**src/rtl/spi_xfer_queue.sv**
```systemverilog
// TX/RX word queues feeding an SPI master over the data_ready/data_sent handshake.
// Optional build macro SPI_XFER_QUEUE_RX_STALL_EN: hold off new transfers while RX is full.
module spi_xfer_queue #(
    parameter int BITS  = 8,
    parameter int DEPTH = 4
) (
    input  logic                       clk,
    input  logic                       rst,
    input  logic [BITS-1:0]            tx_data,
    input  logic                       tx_valid,
    output logic                       tx_ready,
    output logic [BITS-1:0]            rx_data,
    output logic                       rx_valid,
    input  logic                       rx_ready,
    output logic [BITS-1:0]            spi_data_in,
    output logic                       spi_data_ready,
    input  logic                       spi_data_sent,
    input  logic [BITS-1:0]            spi_data_out,
    output logic                       busy,
    output logic                       rx_overflow,
    output logic [$clog2(DEPTH+1)-1:0] tx_level,
    output logic [$clog2(DEPTH+1)-1:0] rx_level
);
    // state   | meaning
    // IDLE    | waiting for a TX word and data_sent low
    // REQ     | data_ready high, waiting for data_sent
    // RELEASE | data_ready low, waiting for data_sent to drop
    localparam int AW = $clog2(DEPTH);
    localparam int LW = $clog2(DEPTH + 1);
    localparam logic [LW-1:0] FULL = LW'(DEPTH);

    typedef enum logic [1:0] {IDLE, REQ, RELEASE} state_t;
    state_t state, state_nx;

    logic [BITS-1:0] tx_mem [DEPTH];
    logic [BITS-1:0] rx_mem [DEPTH];
    logic [AW-1:0]   tx_wr, tx_rd, rx_wr, rx_rd;
    logic [LW-1:0]   tx_cnt, rx_cnt;
    logic            tx_push, tx_pop, rx_push, rx_pop, rx_accept, launch_ok;

    assign tx_level = tx_cnt;
    assign rx_level = rx_cnt;
    assign tx_ready = (tx_cnt != FULL);
    assign rx_valid = (rx_cnt != '0);
    assign rx_data  = rx_valid ? rx_mem[rx_rd] : '0;
    assign busy     = (state != IDLE) || (tx_cnt != '0);
    assign tx_push  = tx_valid && tx_ready;
    assign rx_pop   = rx_valid && rx_ready;
    // A host pop in the completion cycle frees the slot for the incoming word.
    assign rx_accept = rx_push && ((rx_cnt != FULL) || rx_pop);

`ifdef SPI_XFER_QUEUE_RX_STALL_EN
    assign launch_ok   = (tx_cnt != '0) && !spi_data_sent && (rx_cnt != FULL);
    assign rx_overflow = 1'b0;
`else
    logic ovf_q;
    assign launch_ok   = (tx_cnt != '0) && !spi_data_sent;
    assign rx_overflow = ovf_q;

    always_ff @(posedge clk) begin
        if (rst)
            ovf_q <= 1'b0;
        else if (rx_push && !rx_accept)
            ovf_q <= 1'b1;
    end
`endif

    always_ff @(posedge clk) begin
        if (rst)
            state <= IDLE;
        else
            state <= state_nx;
    end

    always_comb begin
        state_nx = state;
        tx_pop   = 1'b0;
        rx_push  = 1'b0;
        case (state)
            IDLE: begin
                if (launch_ok) begin
                    tx_pop   = 1'b1;
                    state_nx = REQ;
                end
            end
            REQ: begin
                if (spi_data_sent) begin
                    rx_push  = 1'b1;
                    state_nx = RELEASE;
                end
            end
            RELEASE: begin
                if (!spi_data_sent)
                    state_nx = IDLE;
            end
            default: state_nx = IDLE;
        endcase
    end

    always_ff @(posedge clk) begin
        if (rst) begin
            spi_data_ready <= 1'b0;
            spi_data_in    <= '0;
        end else if (tx_pop) begin
            spi_data_ready <= 1'b1;
            spi_data_in    <= tx_mem[tx_rd];
        end else if (rx_push) begin
            spi_data_ready <= 1'b0;
        end
    end

    always_ff @(posedge clk) begin
        if (tx_push)
            tx_mem[tx_wr] <= tx_data;
        if (rx_accept)
            rx_mem[rx_wr] <= spi_data_out;
    end

    always_ff @(posedge clk) begin
        if (rst) begin
            tx_wr <= '0;
            tx_rd <= '0;
            rx_wr <= '0;
            rx_rd <= '0;
        end else begin
            if (tx_push)   tx_wr <= tx_wr + AW'(1);
            if (tx_pop)    tx_rd <= tx_rd + AW'(1);
            if (rx_accept) rx_wr <= rx_wr + AW'(1);
            if (rx_pop)    rx_rd <= rx_rd + AW'(1);
        end
    end

    always_ff @(posedge clk) begin
        if (rst) begin
            tx_cnt <= '0;
            rx_cnt <= '0;
        end else begin
            case ({tx_push, tx_pop})
                2'b10:   tx_cnt <= tx_cnt + LW'(1);
                2'b01:   tx_cnt <= tx_cnt - LW'(1);
                default: ;
            endcase
            case ({rx_accept, rx_pop})
                2'b10:   rx_cnt <= rx_cnt + LW'(1);
                2'b01:   rx_cnt <= rx_cnt - LW'(1);
                default: ;
            endcase
        end
    end
endmodule
```
**config.mk**
```make
export PLATFORM = ihp-sg13g2
export DESIGN_NAME = spi_xfer_queue
export DESIGN_NICKNAME = d
export VERILOG_FILES = /design/src/rtl/spi_xfer_queue.sv
export SDC_FILE = /design/constraint.sdc
export NUM_CORES = 1
export LEC_CHECK = 0
export BUFFER_PORTS_ARGS = -buffer_cell sg13g2_buf_2
export CAP_MARGIN = 20
export CORE_MARGIN = 22
export CORE_UTILIZATION = 40
export DETAILED_ROUTE_END_ITERATION = 12
export MAX_ROUTING_LAYER = Metal4
export PLACE_DENSITY_LB_ADDON = 0.15
export SLEW_MARGIN = 20
export SYNTH_ARGS = -nofsm -noshare
export SYNTH_HDL_FRONTEND = slang
export SYNTH_SLANG_ARGS = --single-unit
```
**constraint.sdc**
```tcl
create_clock -name clk -period 1.3 [get_ports clk]
set_clock_uncertainty 0.15 [all_clocks]
set_input_delay 0.195 -clock clk [delete_from_list [all_inputs] [get_ports clk]]
set_output_delay 0.195 -clock clk [all_outputs]
set_load 0.02 [all_outputs]
```
**ihp-sg13g2_excerpts/config.mk**
```make
# From ihp-sg13g2/config.mk (excerpt)
# The design's config.mk overrides what is set with ?=.
export DONT_USE_CELLS += \
sg13g2_lgcp_1 \
sg13g2_sighold \
sg13g2_slgcp_1 \
sg13g2_dfrbp_2
export CORE_MARGIN ?= 17.5
export PLACE_DENSITY ?= 0.65
export MIN_ROUTING_LAYER    ?= Metal2
export MAX_ROUTING_LAYER    ?= Metal5
```
**ihp-sg13g2_excerpts/tech.lef**
```lef
# From ihp-sg13g2/lef/sg13g2_tech.lef (excerpt)
LAYER Metal2
  TYPE ROUTING ;
  DIRECTION VERTICAL ;
  PITCH 0.48 ;
  WIDTH 0.20 ;
END Metal2
LAYER Metal3
  TYPE ROUTING ;
  DIRECTION HORIZONTAL ;
  PITCH 0.42 ;
  WIDTH 0.20 ;
END Metal3
LAYER Metal4
  TYPE ROUTING ;
  DIRECTION VERTICAL ;
  PITCH 0.48 ;
  WIDTH 0.20 ;
END Metal4
LAYER Metal5
  TYPE ROUTING ;
  DIRECTION HORIZONTAL ;
  PITCH 0.42 ;
  WIDTH 0.20 ;
END Metal5
# From ihp-sg13g2/lef/sg13g2_stdcell.lef (excerpt)
SITE CoreSite
  CLASS CORE ;
  SIZE 0.48 BY 3.78 ;
END CoreSite
```
**ihp-sg13g2_excerpts/setRC.tcl**
```tcl
# From ihp-sg13g2/setRC.tcl (excerpt)
# kohm/um and pF/um, for estimates until the routed wires are extracted.
set_layer_rc -layer Metal2 -resistance 2.53519E-03 -capacitance 1.69121E-04
set_layer_rc -layer Metal3 -resistance 1.54329E-03 -capacitance 1.82832E-04
set_layer_rc -layer Metal4 -resistance 6.31424E-04 -capacitance 1.66454E-04
set_layer_rc -layer Metal5 -resistance 6.84051E-04 -capacitance 8.57431E-05
set_wire_rc -signal -resistance 2.07259E-03 -capacitance 1.73072E-04
set_wire_rc -clock -resistance 2.48603E-03 -capacitance 1.44812E-04
```
**ihp-sg13g2_excerpts/cells.lib**
```liberty
/* Excerpt of the cell library that the flow read, with its values unchanged. It holds, for a
   selection of cell families, the type with the most total area after synthesis of run 1. Some
   cells of the worst setup path after layout of run 1 are included. Delay tables are given for some
   arcs of that path. The other tables are samples, cut to their first index points. Everything else
   is left out. */
/* ihp-sg13g2/lib/sg13g2_stdcell_typ_1p20V_25C.lib */
library (sg13g2_stdcell_typ_1p20V_25C) {
  delay_model : table_lookup;
  capacitive_load_unit (1,pf);
  leakage_power_unit : "1pW";
  time_unit : "1ns";
  voltage_unit : "1V";
  nom_temperature : 25;
  nom_voltage : 1.2;
  operating_conditions (sg13g2_stdcell_typ_1p20V_25C) {
    process : 1;
    temperature : 25;
    voltage : 1.2;
  }
  power_lut_template (POWER_7x7ds1) {
    variable_1 : input_transition_time;
    variable_2 : total_output_net_capacitance;
  }
  lu_table_template (TIMING_DELAY_7x7ds1) {
    variable_1 : input_net_transition;
    variable_2 : total_output_net_capacitance;
  }
  power_lut_template (passive_POWER_7x1ds1) {
    variable_1 : input_transition_time;
  }
  cell (sg13g2_a21oi_1) {
    area : 9.072;
    cell_leakage_power : 114.477;
    pin (Y) {
      direction : "output";
      function : "!((A1*A2)+B1)";
      max_capacitance : 0.3;
    }
    pin (A1) {
      direction : "input";
      capacitance : 0.00301392;
    }
    pin (A2) {
      direction : "input";
      capacitance : 0.00304949;
    }
    pin (B1) {
      direction : "input";
      capacitance : 0.00287829;
    }
  }
  cell (sg13g2_and2_2) {
    area : 10.8864;
    pin (X) {
      direction : "output";
      function : "(A*B)";
      max_capacitance : 0.6;
      timing () {
        related_pin : "B";
        timing_sense : positive_unate;
        timing_type : combinational;
        cell_fall (TIMING_DELAY_7x7ds1) {
          index_1 ("0.0186, 0.0966, 0.174, 0.3294, 0.6408, 1.263, 2.5074");
          index_2 ("0.001, 0.0468, 0.078, 0.1296, 0.216, 0.36, 0.6");
          values ( \
            "0.074497, 0.139171, 0.174708, 0.232381, 0.328443, 0.488032, 0.753832", \
            "0.114146, 0.179688, 0.215261, 0.273043, 0.369015, 0.528655, 0.794549", \
            "0.142229, 0.209803, 0.245501, 0.303353, 0.399345, 0.559058, 0.824932", \
            "0.18397, 0.255724, 0.29167, 0.349391, 0.445371, 0.605014, 0.870596", \
            "0.242549, 0.323511, 0.359714, 0.41697, 0.512888, 0.672195, 0.937362", \
            "0.315957, 0.410957, 0.44954, 0.508176, 0.602222, 0.761617, 1.02617", \
            "0.411332, 0.526276, 0.568827, 0.629233, 0.725502, 0.883789, 1.14748" \
          );
        }
      }
    }
    pin (A) {
      direction : "input";
      capacitance : 0.00253864;
    }
    pin (B) {
      direction : "input";
      capacitance : 0.00255322;
    }
  }
  cell (sg13g2_buf_8) {
    area : 23.5872;
    pin (X) {
      direction : "output";
      function : "A";
      max_capacitance : 2.4;
      timing () {
        related_pin : "A";
        timing_sense : positive_unate;
        timing_type : combinational;
        cell_fall (TIMING_DELAY_7x7ds1) {
          index_1 ("0.0186, 0.0966, 0.174, 0.3294, 0.6408, 1.263, 2.5074");
          index_2 ("0.001, 0.1872, 0.312, 0.5184, 0.864, 1.44, 2.4");
          values ( \
            "0.0630408, 0.128584, 0.164302, 0.222447, 0.319423, 0.480942, 0.749679", \
            "0.100198, 0.166951, 0.202729, 0.260967, 0.357986, 0.519298, 0.787991", \
            "0.124937, 0.193854, 0.229647, 0.287936, 0.384826, 0.546217, 0.814808", \
            "0.160674, 0.234479, 0.270332, 0.328381, 0.425315, 0.58644, 0.855168", \
            "0.209615, 0.292884, 0.329405, 0.386781, 0.483137, 0.643491, 0.912004", \
            "0.270826, 0.368124, 0.405768, 0.465241, 0.5607, 0.720198, 0.98756", \
            "0.347584, 0.465706, 0.509064, 0.569767, 0.666411, 0.82741, 1.09411" \
          );
        }
      }
    }
    pin (A) {
      direction : "input";
      capacitance : 0.00856578;
    }
  }
  cell (sg13g2_dfrbpq_1) {
    area : 48.9888;
    cell_leakage_power : 510.516;
    pin (Q) {
      direction : "output";
      function : "IQ";
      max_capacitance : 0.3;
    }
    pin (CLK) {
      direction : "input";
      capacitance : 0.00276968;
      internal_power () {
        rise_power (passive_POWER_7x1ds1) {
          index_1 ("0.0186, 0.0966, 0.174");
          values ( \
            "0.0110468, 0.0106605, 0.0106869" \
          );
        }
      }
    }
    pin (D) {
      direction : "input";
      capacitance : 0.00141962;
    }
    pin (RESET_B) {
      direction : "input";
      capacitance : 0.00508666;
    }
    ff (IQ,IQN) {
      clear : "RESET_B'";
      clocked_on : "CLK";
      next_state : "D";
    }
  }
  cell (sg13g2_mux2_1) {
    area : 18.144;
    cell_leakage_power : 246.339;
    pin (X) {
      direction : "output";
      function : "(!S*A0)+(S*A1)";
      max_capacitance : 0.3;
      internal_power () {
        related_pin : "S";
        rise_power (POWER_7x7ds1) {
          index_1 ("0.0186, 0.0966");
          index_2 ("0.001, 0.0234, 0.039");
          values ( \
            "0.00907677, 0.00945737, 0.00948487", \
            "0.00898543, 0.00934673, 0.00940513" \
          );
        }
      }
    }
    pin (A0) {
      direction : "input";
      capacitance : 0.00278055;
    }
    pin (A1) {
      direction : "input";
      capacitance : 0.00288461;
    }
    pin (S) {
      direction : "input";
      capacitance : 0.00505031;
    }
  }
  cell (sg13g2_nand2_1) {
    area : 7.2576;
    cell_leakage_power : 81.2456;
    pin (Y) {
      direction : "output";
      function : "!(A*B)";
      max_capacitance : 0.3;
    }
    pin (A) {
      direction : "input";
      capacitance : 0.00288593;
    }
    pin (B) {
      direction : "input";
      capacitance : 0.00297812;
    }
  }
}
```
== Use of the excerpt's cells after synthesis of run 1 ==
Cells by type
  dfrbpq_1: number 92, area of all instances 4507.0 um2
  mux2_1: number 65, area of all instances 1179.4 um2
  nand2_1: number 25, area of all instances 181.4 um2
  a21oi_1: number 16, area of all instances 145.2 um2
  other types (24): number 123, area of all instances 1633.0 um2
  total: number 321, area of all instances 7645.9 um2

== Cell delays on the worst setup path of the routed design of run 1 ==
Loads are pin plus wire capacitance. Wire resistance can move a delay away from a plain table lookup.
Launch
  path type: register -> output
  clock arrival at the launching flip-flop: 0.3240 ns
Arc by arc
  dfrbpq_2: timing arc CLK to Q, edge in and out rise to rise, input wire delay 0.0000 ns, slew at the input 0.0341 ns, fanout 1, load 0.0193 pF, cell delay 0.2035 ns
  buf_16: timing arc A to X, edge in and out rise to rise, input wire delay 0.0003 ns, slew at the input 0.0516 ns, fanout 8, load 0.1026 pF, cell delay 0.0908 ns
  mux4_1: timing arc S0 to X, edge in and out rise to fall, input wire delay 0.0030 ns, slew at the input 0.0394 ns, fanout 1, load 0.0055 pF, cell delay 0.2217 ns
  and2_2: timing arc B to X, edge in and out fall to fall, input wire delay 0.0001 ns, slew at the input 0.0448 ns, fanout 1, load 0.0108 pF, cell delay 0.1017 ns
  buf_8: timing arc A to X, edge in and out fall to fall, input wire delay 0.0002 ns, slew at the input 0.0320 ns, fanout 1, load 0.0223 pF, cell delay 0.0769 ns
At the end point
  arrival time: 1.0225 ns
  data required time: 0.9550 ns
  path slack: -0.0675 ns

==> results.txt, run 1 <==
For the pin with the worst max-slew slack, the measured transition is 0.220 ns. The all-layer global routing usage came out at 7.24%. The remaining global-route overflow is 0.

For this run, the register share of the synthesized area comes to 58.9%. The post-route DRC violation count is 0. The total number of clock tree sinks came out at 92. The post-layout minimum cycle time came out at 1.37 ns. Averaged over all synthesized cells, the footprint is 23.8 um^2.

The average routed wire per standard cell came out at 23.0 um. The placeable core area came out at 0.0187 mm^2. After the last flow step, the layout net total stands at 544. TritonCTS built the clock tree.

The largest buffer count on any clock path came out at 2. The register clock-pin slew on the reported worst setup and hold paths is 0.03 ns. Wire segments on Metal4 add up to 179 um in the final route. The number of max-fanout violations in the final report came out at 1. In the post-route analysis, the smallest setup slack over all paths is -0.0675 ns. The number of antenna diodes is 0. The cell area after technology mapping is 0.00765 mm^2. The cell total after placement is 474. The post-route netlist has 17.7% of its cells at a drive strength greater than 1. The count of synthesis-stage warnings from yosys came out at 1. The path category of the worst min-delay check is input port to register.

The worst reg-to-reg setup slack is 0.09 ns. The data required time at the worst endpoint is 0.95 ns. The number of core rows is 36. The die is 182 um tall. The total vias in the final route is 2775.

The count of endpoints failing setup in the final report is 8. The clock root buffer master is sg13g2_buf_4. The final-report hold violation count came out at 0. By startpoint and endpoint, the worst setup path is classified as register to output pin. The number of DRC markers after the initial detailed-route iteration is 80. The flow ran to the end, but the final reports show violations. The largest driver fanout on the critical path came out at 8. The initial cell density of the core is 40.8%. The overall die area came out at 0.0332 mm^2. Power spread over the standard cell area amounts to 712 mW/mm^2. The number of max-slew violations in the final report is 0. After technology mapping, the gate count stands at 321. The leakage power is 615 nW.

In the finished design, the share of the clock period the worst path needs comes to 105%. The wire length of the first global-routing pass is 19.7 mm. The most instantiated flip-flop cell in the synthesis netlist is sg13g2_dfrbpq_1.

The maximum number of pins on one net before global-route repair is 17. The checks that failed: max-fanout violations, negative setup slack. In this run the number of H-tree levels came out at 4. The area growth from synthesis to layout came out at 30.5%. The number of port buffers came out at 47.

Setup repair after global routing could not meet its margin everywhere. The upper clock frequency limit is 0.731 GHz. The worst pin sits at a relative slew slack of 91.2%. At the worst endpoint, the arrival time is 1.02 ns. The Metal2 wire length is 7.09 mm. The via count of the first global-routing pass is 2986.

The routed length on Metal3 is 5.06 mm. The number of antenna-violating nets in the routed design came out at 0. Across the run, the number of max-cap violations was 0. For this design the top-level I/O count stands at 48. The finished layout holds 536 standard cells, fillers aside.

The average via count per standard cell came out at 5.18. STA classifies the critical path startpoint as a register. The number of antenna violations at the first check in global routing is 0.

The clock buffer count from CTS came out at 17. The maximum resistive drop on vdd is 4.52 mV. Summing internal, switching and leakage power gives 7.10 mW. The post-synthesis cell type count came out at 28. The synthesized design contains 92 register bits. The clock latency at the later pin of the worst-skew pair came out at 0.33 ns. The post-DP HPWL is 9.10 mm. Measured along the x axis, the die boundary spans 182 um.

The tapcell count is 0. The wire length reported by the detailed router is 12.3 mm. The first TritonRoute pass finished after 4 iterations.

The global placement routability congestion came out at 0.608. STA classifies the critical path endpoint as an output pin.
[routing by layer]
metal	vias up	track usage, %	share of wire, %
Metal1	1554	-	-
Metal2	1190	13.8	58
Metal3	31	7.69	41
Metal4	0	0.0543	1.5
Metal5	-	-	0
[timing repair]
item | 4_1_cts | 5_1_grt
setup endpoints to repair | 9 | 29
setup buffers | 5 | 6
hold buffers | 19 | 0
cloned | 0 | 0
hold endpoints to repair | 70 | 0
gates resized for setup | 8 | 10
pin swaps | 3 | 2
[power by group]
part / switching, mW / internal (mW)
sequential: 0.152 / 4.44
clock: 0.723 / 1.03
combinational: 0.266 / 0.487
total: 1.14 / 5.96
[worst max-delay path: stages (launching register included)]
cell and delay, ns:
sg13g2_dfrbpq_2 0.20, sg13g2_buf_16 0.09, sg13g2_mux4_1 0.22, sg13g2_and2_2 0.10, sg13g2_buf_8 0.08
[layout by cell type, fill, tap and decap left out, types with 3 or more instances in the layout]
cell	Yosys	layout
sg13g2_a21o_1	4	4
sg13g2_a21oi_1	16	16
sg13g2_and2_1	11	9
sg13g2_buf_1	14	40
sg13g2_buf_2	4	45
sg13g2_buf_4	0	8
sg13g2_buf_8	0	25
sg13g2_dfrbpq_1	92	84
sg13g2_dfrbpq_2	0	8
sg13g2_dlygate4sd3_1	0	19
sg13g2_inv_1	8	12
sg13g2_mux2_1	65	65
sg13g2_mux4_1	16	16
sg13g2_nand2_1	25	25
sg13g2_nand3_1	15	15
sg13g2_nand3b_1	4	4
sg13g2_nor2_1	14	12
sg13g2_nor3_1	3	3
sg13g2_o21ai_1	4	4
sg13g2_or3_1	4	4
sg13g2_tiehi	1	92
sg13g2_xnor2_1	4	4
sg13g2_xor2_1	4	4
[through the flow]
stage / setup WS, ns / area, um^2 / TNS, ns / util, % / hold slack (ns)
2_1_floorplan: 0.0274 / 8310 / 0 / - / 0.106
3_3_place_gp: 0.0548 / 8940 / 0 / 47.7 / 0.144
3_5_place_dp: 0.0187 / 8940 / 0 / 47.7 / 0.142
4_1_cts: -0.114 / 9830 / -0.792 / 52.4 / 0.0421
5_1_grt: -0.143 / 9980 / -1.06 / 53.2 / 0.0558
6_report: -0.0675 / 9980 / -0.467 / 53.2 / 0.0505
[worst paths after layout]
kind / endpoint / depth (start not counted) / startpoint
min reg2reg: rx_overflow / 2 / rx_overflow
max reg2reg: rx_mem[3][0] / 5 / state[1]
max: rx_data[7] / 4 / register
min: tx_rd[1] / 5 / spi_data_sent
[registers in the layout, indices dropped and copies added (netlist names), named ones only]
signal	count
rx_level	3
tx_level	3
tx_rd	2
rx_wr	2
rx_overflow	1
state	2
rx_rd	2
spi_data_ready	1
spi_data_in	8
rx_mem	32
tx_wr	2
tx_mem	32
[Yosys cell counts (3+ instances only)]
cell             instances  area [um^2]
sg13g2_dfrbpq_1         92         4510
sg13g2_mux2_1           65         1180
sg13g2_nand2_1          25          181
sg13g2_a21oi_1          16          145
sg13g2_mux4_1           16          610
sg13g2_nand3_1          15          136
sg13g2_buf_1            14          102
sg13g2_nor2_1           14          102
sg13g2_and2_1           11         99.8
sg13g2_inv_1             8         43.5
sg13g2_a21o_1            4         50.8
sg13g2_buf_2             4         36.3
sg13g2_nand3b_1          4         50.8
sg13g2_o21ai_1           4         36.3
sg13g2_or3_1             4         50.8
sg13g2_xnor2_1           4         58.1
sg13g2_xor2_1            4         58.1
sg13g2_nor3_1            3         27.2
[cell type report]
class / instances / area [um^2]
Clock inverter: 4 / 21.8
Tie cell: 92 / 668
Inverter: 8 / 43.5
Sequential cell: 92 / 4520
Clock buffer: 28 / 472
Timing Repair Buffer: 110 / 1290
Multi-Input combinational cell: 202 / 2960
Fill cell: 1007 / 8770
[logic make-up after synthesis]
group | synth area share (%)
compound gates | 3.61
xor+xnor | 1.52
buf+inv | 2.37
flops | 58.9
mux | 23.4
other cells | 0.0949
simple gates | 10.1
Note: power is estimated with default switching activity, not from simulation.
==> run 2: changes to the inputs <==
--- a/config.mk
+++ b/config.mk
@@ -10,9 +10,9 @@
 export CORE_MARGIN = 22
 export CORE_UTILIZATION = 40
 export DETAILED_ROUTE_END_ITERATION = 12
-export MAX_ROUTING_LAYER = Metal4
 export PLACE_DENSITY_LB_ADDON = 0.15
 export SLEW_MARGIN = 20
 export SYNTH_ARGS = -nofsm -noshare
 export SYNTH_HDL_FRONTEND = slang
 export SYNTH_SLANG_ARGS = --single-unit
+export TNS_END_PERCENT = 50
==> run 2 against run 1 <==
The flow still finishes with violations (max-fanout violations, negative setup slack). Global-route usage down 2.1 points. Routed wire length rose by 0.44%. Total power about the same. Clock power hardly changed. Sequential share of layout area about the same. Combinational power is essentially flat. Die area did not move. Worst hold slack worse by 0.0024 ns. Non-clock buffer count stayed put. Clock-buffer cell count unchanged. Register-to-register slack got worse by 0.02 ns. Critical path type unchanged.
==> results.txt, run 2 (same netlist as run 1, synthesis figures left out) <==
The final cycle utilization of the critical path came out at 105% (-0.13 points). The setup slack after placement came out at 0.0187 ns (unchanged). The routed length on Metal3 is 5.09 mm (+0.57%). The average via count per standard cell is 5.14 (-0.65%).

The data required time at the worst endpoint was 0.95 ns (about the same). The via count of the first global-routing pass came out at 2937 (-1.6%). The final net count is 544 (unchanged). The Metal4 layer wire length in the routed design is 187 um (+4.5%). The count of endpoints failing setup in the final report is 8 (unchanged).

The average routed wire per standard cell came out at 23.1 um (+0.44%). The post-layout minimum cycle time came out at 1.37 ns (-0.00167 ns). The tapcell count is 0 (unchanged). The top cell types in the final layout, fill and taps aside, are sg13g2_tiehi (92), sg13g2_dfrbpq_1 (84), sg13g2_mux2_1 (65). The utilization after layout is 53.2% (about the same). The cell total after placement came out at 474 (unchanged). The number of DRC markers after the initial detailed-route iteration came to 77 (-3.8%). The vertical extent of the die is 182 um (unchanged). The maximum resistive drop on vdd came out at 4.52 mV (about the same). The clock latency at the later pin of the worst-skew pair came out at 0.33 ns (about the same). Setup repair after global routing could not meet its margin everywhere.

The most frequent standard cell in the layout excluding fill and tap cells is sg13g2_tiehi. The largest buffer count on any clock path was 2 (unchanged). The clock root buffer master is sg13g2_buf_4. The worst max-slew margin expressed relative to the limit came out at 91.2% (about the same). The tightest hold margin is 0.0481 ns (-0.00238 ns). The overall die area is 0.0332 mm^2 (unchanged).

The remaining global-route overflow came to 0 (unchanged). The kind of critical path is register to output pin. The post-route DRC violation count is 0 (unchanged).

The placeable core area came out at 0.0187 mm^2 (unchanged). The transition time of the tightest slew-check pin was 0.221 ns (+0.000892 ns). The register clock-pin slew on the reported worst setup and hold paths is 0.03 ns (about the same).

The initial cell density of the core was 40.8% (unchanged). The Metal2 wire length is 7.11 mm (+0.25%). The leakage power was 614 nW (about the same). The number of maximum-capacitance violations is 0 (unchanged).

The cell area after layout is 0.00998 mm^2 (about the same). The final reports fail on max-fanout violations, negative setup slack. The area growth from synthesis to layout came to 30.5% (about the same).

The number of placed I/O pins is 48 (unchanged). The global placement routability congestion came out at 0.493 (-19%). The largest registers in the layout are rx_mem (32), tx_mem (32), spi_data_in (8). The level count of the clock H-tree came out at 4 (unchanged). The number of max-fanout violations in the final report is 1 (unchanged).

The largest driver fanout on the critical path is 8 (unchanged). The final setup slack of the worst path is -0.0658 ns (+0.00167 ns). The wire length reported by the detailed router is 12.4 mm (+0.44%).

The first-pass iteration count of the detailed router came out at 4 (unchanged). The post-placement cell area is 0.00894 mm^2 (unchanged). The width of the die is 182 um (unchanged). The total number of clock tree sinks came out at 92 (unchanged). The ratio of total power to cell area is 712 mW/mm^2 (about the same).

The final-report hold violation count is 0 (unchanged). The wire length of the first global-routing pass came out at 19.4 mm (-1.2%). TritonCTS built the clock tree. The number of max-slew violations in the final report came out at 0 (unchanged). The all-layer global routing usage came out at 5.15% (-2.1 points).

The total vias in the final route came to 2757 (-0.65%). The number of antenna violations at the first check in global routing came out at 0 (unchanged). The data arrival time of the worst path is 1.02 ns (about the same).

The number of antenna diodes was 0 (unchanged). The final standard cell count with taps included and fillers excluded came out at 536 (unchanged). The clock buffer count from CTS is 17 (unchanged). The number of antenna-violating nets in the routed design is 0 (unchanged).

The worst hold path belongs to the class input port to register. STA classifies the critical path startpoint as a register. The maximum number of pins on one net before global-route repair came out at 17 (unchanged).

The upper clock frequency limit was 0.732 GHz (+0.12%). The fraction of layout cells with a size suffix above 1 is 17.9% (+0.19 points). The flow ran to the end, but the final reports show violations.

The worst setup path is captured at an output pin. The number of core rows came out at 36 (unchanged). The number of port buffers is 47 (unchanged). The post-DP HPWL was 9.10 mm (unchanged).
[run 2: cell types whose count changed in the layout (fill, tap and decap cells not counted)]
cell,before,now
sg13g2_buf_2,45,46
sg13g2_buf_1,40,39
[run 2: path summary, 6_finish.rpt]
check / end / startpoint / slack, ns / depth (start not counted)
max: rx_data[7] / register / -0.07 / 4
min: tx_rd[1] / spi_data_sent / 0.05 / 5
max reg2reg: tx_mem[3][4] / tx_level[1] / 0.07 / 6
min reg2reg: spi_data_in[4] / spi_data_in[4] / 0.15 / 2
[run 2: repair_timing]
item | in CTS | in global routing
hold buffers | 19 | 0
hold endpoints to repair | 70 | 0
pin swaps | 3 | 2
resized for setup | 8 | 10
setup buffers | 1 | 10
endpoints found under the setup margin | 9 | 29
[run 2: layer usage]
layer | global-route usage, % | up-vias | share of wire (%)
Metal2 | 13.6 | 1173 | 57
Metal1 | - | 1558 | -
Metal4 | 0.0543 | 0 | 1.5
Metal5 | 0 | - | 0
Metal3 | 7.66 | 26 | 41
[run 2: stage by stage]
stage | power, mW | setup TNS [ns]
final | 7.10 | -0.467
after global routing | 7.37 | -1.09
after CTS | 7.17 | -0.810
after detailed placement | 5.36 | 0
after global placement | 5.33 | 0
after floorplan | 5.14 | 0
[run 2: worst max-delay path: stages, from the launching register on]
cell and delay [ns]:
sg13g2_dfrbpq_2 0.20, sg13g2_buf_16 0.09, sg13g2_mux4_1 0.22, sg13g2_and2_2 0.10
sg13g2_buf_8 0.08
[run 2: cell type report]
| class | count | area, um^2 |
|---|---|---|
| Clock inverter | 4 | 21.8 |
| Tie cell | 92 | 668 |
| Inverter | 8 | 43.5 |
| Timing Repair Buffer | 110 | 1290 |
| Fill cell | 1006 | 8770 |
| Multi-Input combinational cell | 202 | 2960 |
| Sequential cell | 92 | 4520 |
| Clock buffer | 28 | 472 |
[run 2: power by group]
part / total, mW / switching, mW / internal (mW)
Combinational: 0.755 / 0.266 / 0.489
Sequential: 4.59 / 0.154 / 4.44
Clock: 1.75 / 0.722 / 1.03
==> run 3: changes to the inputs <==
--- a/config.mk
+++ b/config.mk
@@ -5,10 +5,10 @@
 export SDC_FILE = /design/constraint.sdc
 export NUM_CORES = 1
 export LEC_CHECK = 0
-export BUFFER_PORTS_ARGS = -buffer_cell sg13g2_buf_2
+export BUFFER_PORTS_ARGS = -buffer_cell sg13g2_buf_4
 export CAP_MARGIN = 20
 export CORE_MARGIN = 22
-export CORE_UTILIZATION = 40
+export CORE_UTILIZATION = 49
 export DETAILED_ROUTE_END_ITERATION = 12
 export PLACE_DENSITY_LB_ADDON = 0.15
 export SLEW_MARGIN = 20
==> run 3 against run 2 <==
The flow still finishes with violations (max-fanout violations, negative setup slack). Via count is 1.1% higher. First-iteration DRC count rose by 40%. Utilization grew 14 points. Largest cell class unchanged. Highest routed layer unchanged.
==> results.txt, run 3 (same netlist as run 1, synthesis figures left out) <==
The final-report hold violation count was 0 (unchanged). The final setup slack of the worst path came out at -0.0543 ns (+0.0116 ns). The width of the die is 169 um (-7.3%).

The number of antenna violations at the first check in global routing came to 0 (unchanged). The average via count per standard cell is 5.17 (+0.49%). The number of antenna diodes is 0 (unchanged).

The switching power as a share of total power came out at 16.1% (-0.019 points). The maximum resistive drop on vdd came to 19.5 mV (+330%). The clock buffer count from CTS came out at 17 (unchanged). The critical path launch point type is a register.

The post-DP HPWL came out at 9.08 mm (-0.19%). The checks that failed: max-fanout violations, negative setup slack. The root buffer cell chosen for the clock tree is sg13g2_buf_4. The placeable core area came out at 0.0151 mm^2 (-19%). The setup slack after placement is -0.0188 ns (-0.0375 ns).

The wire length of the first global-routing pass came out at 20.2 mm (+3.9%). The post-route DRC violation count came out at 0 (unchanged). The part of the total power dissipated in sequential elements is 64.5% (-0.2 points). The number of antenna-violating nets in the routed design came out at 0 (unchanged). The final cycle utilization of the critical path came out at 104% (-0.89 points).

The average routed wire per standard cell is 22.7 um (-1.7%). The global placement routability congestion is 0.484 (-1.9%). The remaining global-route overflow came to 0 (unchanged). The routed length on Metal3 came out at 4.96 mm (-2.5%). The all-layer global routing usage is 6.15% (+1.0 points). The number of core rows was 32 (-11%). TritonCTS built the clock tree. The largest buffer count on any clock path came out at 2 (unchanged). The first-pass iteration count of the detailed router is 4 (unchanged).

In the final layout, the registers with the most flip-flops are rx_mem (32), tx_mem (32), spi_data_in (8). The register clock-pin slew on the reported worst setup and hold paths is 0.04 ns (about the same). The data required time at the worst endpoint is 0.95 ns (about the same). The level count of the clock H-tree is 4 (unchanged). The total net switching power is 1.15 mW (+0.25%). The transition time of the tightest slew-check pin was 0.204 ns (-0.0164 ns).

The run finished, with violations left. The worst max-slew margin expressed relative to the limit is 91.8% (+0.65 points). The post-layout minimum cycle time is 1.35 ns (-0.0116 ns). The total negative slack for setup checks came out at -0.407 ns (+0.0597 ns). The utilization after layout is 67.3% (+14 points).

The overall die area is 0.0285 mm^2 (-14%). The clock latency at the later pin of the worst-skew pair is 0.33 ns (about the same). The total chip power was 7.13 mW (+0.36%). The library cell used most frequently in the layout, excluding fill and tap cells, is sg13g2_tiehi. The number of port buffers came out at 47 (unchanged).

The number of max-fanout violations in the final report came out at 1 (unchanged). The total number of clock tree sinks was 92 (unchanged). The number of max-slew violations in the final report is 0 (unchanged). The largest driver fanout on the critical path is 3 (-5). The maximum number of pins on one net before global-route repair came out at 17 (unchanged).

The Metal2 wire length is 7.21 mm (+1.4%). The min-delay analysis places its worst path in the category input port to register. The area growth from synthesis to layout is 32.8%. The fraction of layout cells with a size suffix above 1 came out at 17.3% (-0.66 points). The wire length reported by the detailed router came to 12.2 mm (-1.1%).

The upper clock frequency limit came out at 0.738 GHz (+0.85%). The count of endpoints failing setup in the final report was 8 (unchanged). The number of maximum-capacitance violations was 0 (unchanged). The initial cell density of the core was 50.6% (+9.9 points). The nature of the critical path endpoint is an output pin. The tapcell count was 0 (unchanged).

The ratio of total power to cell area came to 702 mW/mm^2 (-1.4%). The final net count is 547 (+0.55%). The kind of critical path is register to output pin. The via count of the first global-routing pass came out at 3089 (+5.2%). The total vias in the final route is 2786 (+1.1%). The power share of the combinational group came out at 10.9% (+0.3 points). The number of placed I/O pins came out at 48 (unchanged).

The internal power came out at 5.98 mW (+0.39%). Setup repair after global routing could not meet its margin everywhere. Leaving out fill and tap cells, the most frequent cells in the layout are sg13g2_tiehi (92), sg13g2_dfrbpq_1 (83), sg13g2_mux2_1 (65).

The leakage power came out at 384 nW (-38%). The vertical extent of the die is 169 um (-7.3%). The clock network power share came out at 24.5% (-0.2 points). The Metal4 layer wire length in the routed design is 71 um (-62%). The data arrival time of the worst path is 1.01 ns (about the same). The number of DRC markers after the initial detailed-route iteration came out at 108 (+40%).
[run 3: changes by cell type in the layout (fill, tap and decap cells not counted), sizes merged]
cell and change:
buf +2, dlygate4sd3 +1
[run 3: metrics by stage]
stage          area, um^2  cells  hold WS, ns
4_1_cts             10000    526       0.0450
5_1_grt             10200    539       0.0629
2_1_floorplan        8310    412        0.106
3_5_place_dp         9160    472        0.141
6_report            10200    539       0.0552
3_3_place_gp         9160    472        0.134
[run 3: layout make-up]
class / count / area [um^2]
fillers: 687 / 4940
flip-flops and latches: 92 / 4520
multi-input cells: 202 / 2960
repair buffers: 113 / 1470
tie cells: 92 / 668
clock buffers: 28 / 472
inverters: 8 / 43.5
clock inverters: 4 / 21.8
[run 3: critical path, stage by stage, from the launching register on]
cell             delay [ns]
sg13g2_dfrbpq_2        0.21
sg13g2_buf_8           0.09
sg13g2_mux4_1          0.22
sg13g2_and2_1          0.08
sg13g2_buf_4           0.08
[run 3: layer usage]
layer   share of wire (%)  vias to the layer above  track usage, %
Metal4               0.58                        0               0
Metal1                  -                     1562               -
Metal2                 59                     1202            16.1
Metal3                 41                       22            9.28
Metal5                  0                        -               0
[run 3: worst paths after layout]
| check | end | slack, ns | from | cells past startpoint |
|---|---|---|---|---|
| setup / recovery | rx_data[5] | -0.05 | register | 4 |
| hold / removal | tx_rd[1] | 0.06 | spi_data_sent | 5 |
| setup reg to reg | rx_mem[1][3] | 0.07 | state[1] | 5 |
| hold reg to reg | rx_overflow | 0.15 | rx_overflow | 2 |
[run 3: repair_timing]
action                                  in CTS  in global routing
resized for setup                            8                  7
endpoints found under the setup margin       9                 37
pin swaps                                    4                  4
hold buffers                                20                  0
hold endpoints to repair                    71                  0
setup buffers                                2                 13
[run 3: power groups by stage]
stage          clock, mW  combinational [mW]  sequential (mW)
6_report            1.75               0.779             4.60
3_3_place_gp           0               0.714             4.64
3_5_place_dp           0               0.730             4.65
2_1_floorplan          0               0.537             4.60
4_1_cts             1.79               0.777             4.61
5_1_grt             1.89               0.850             4.63
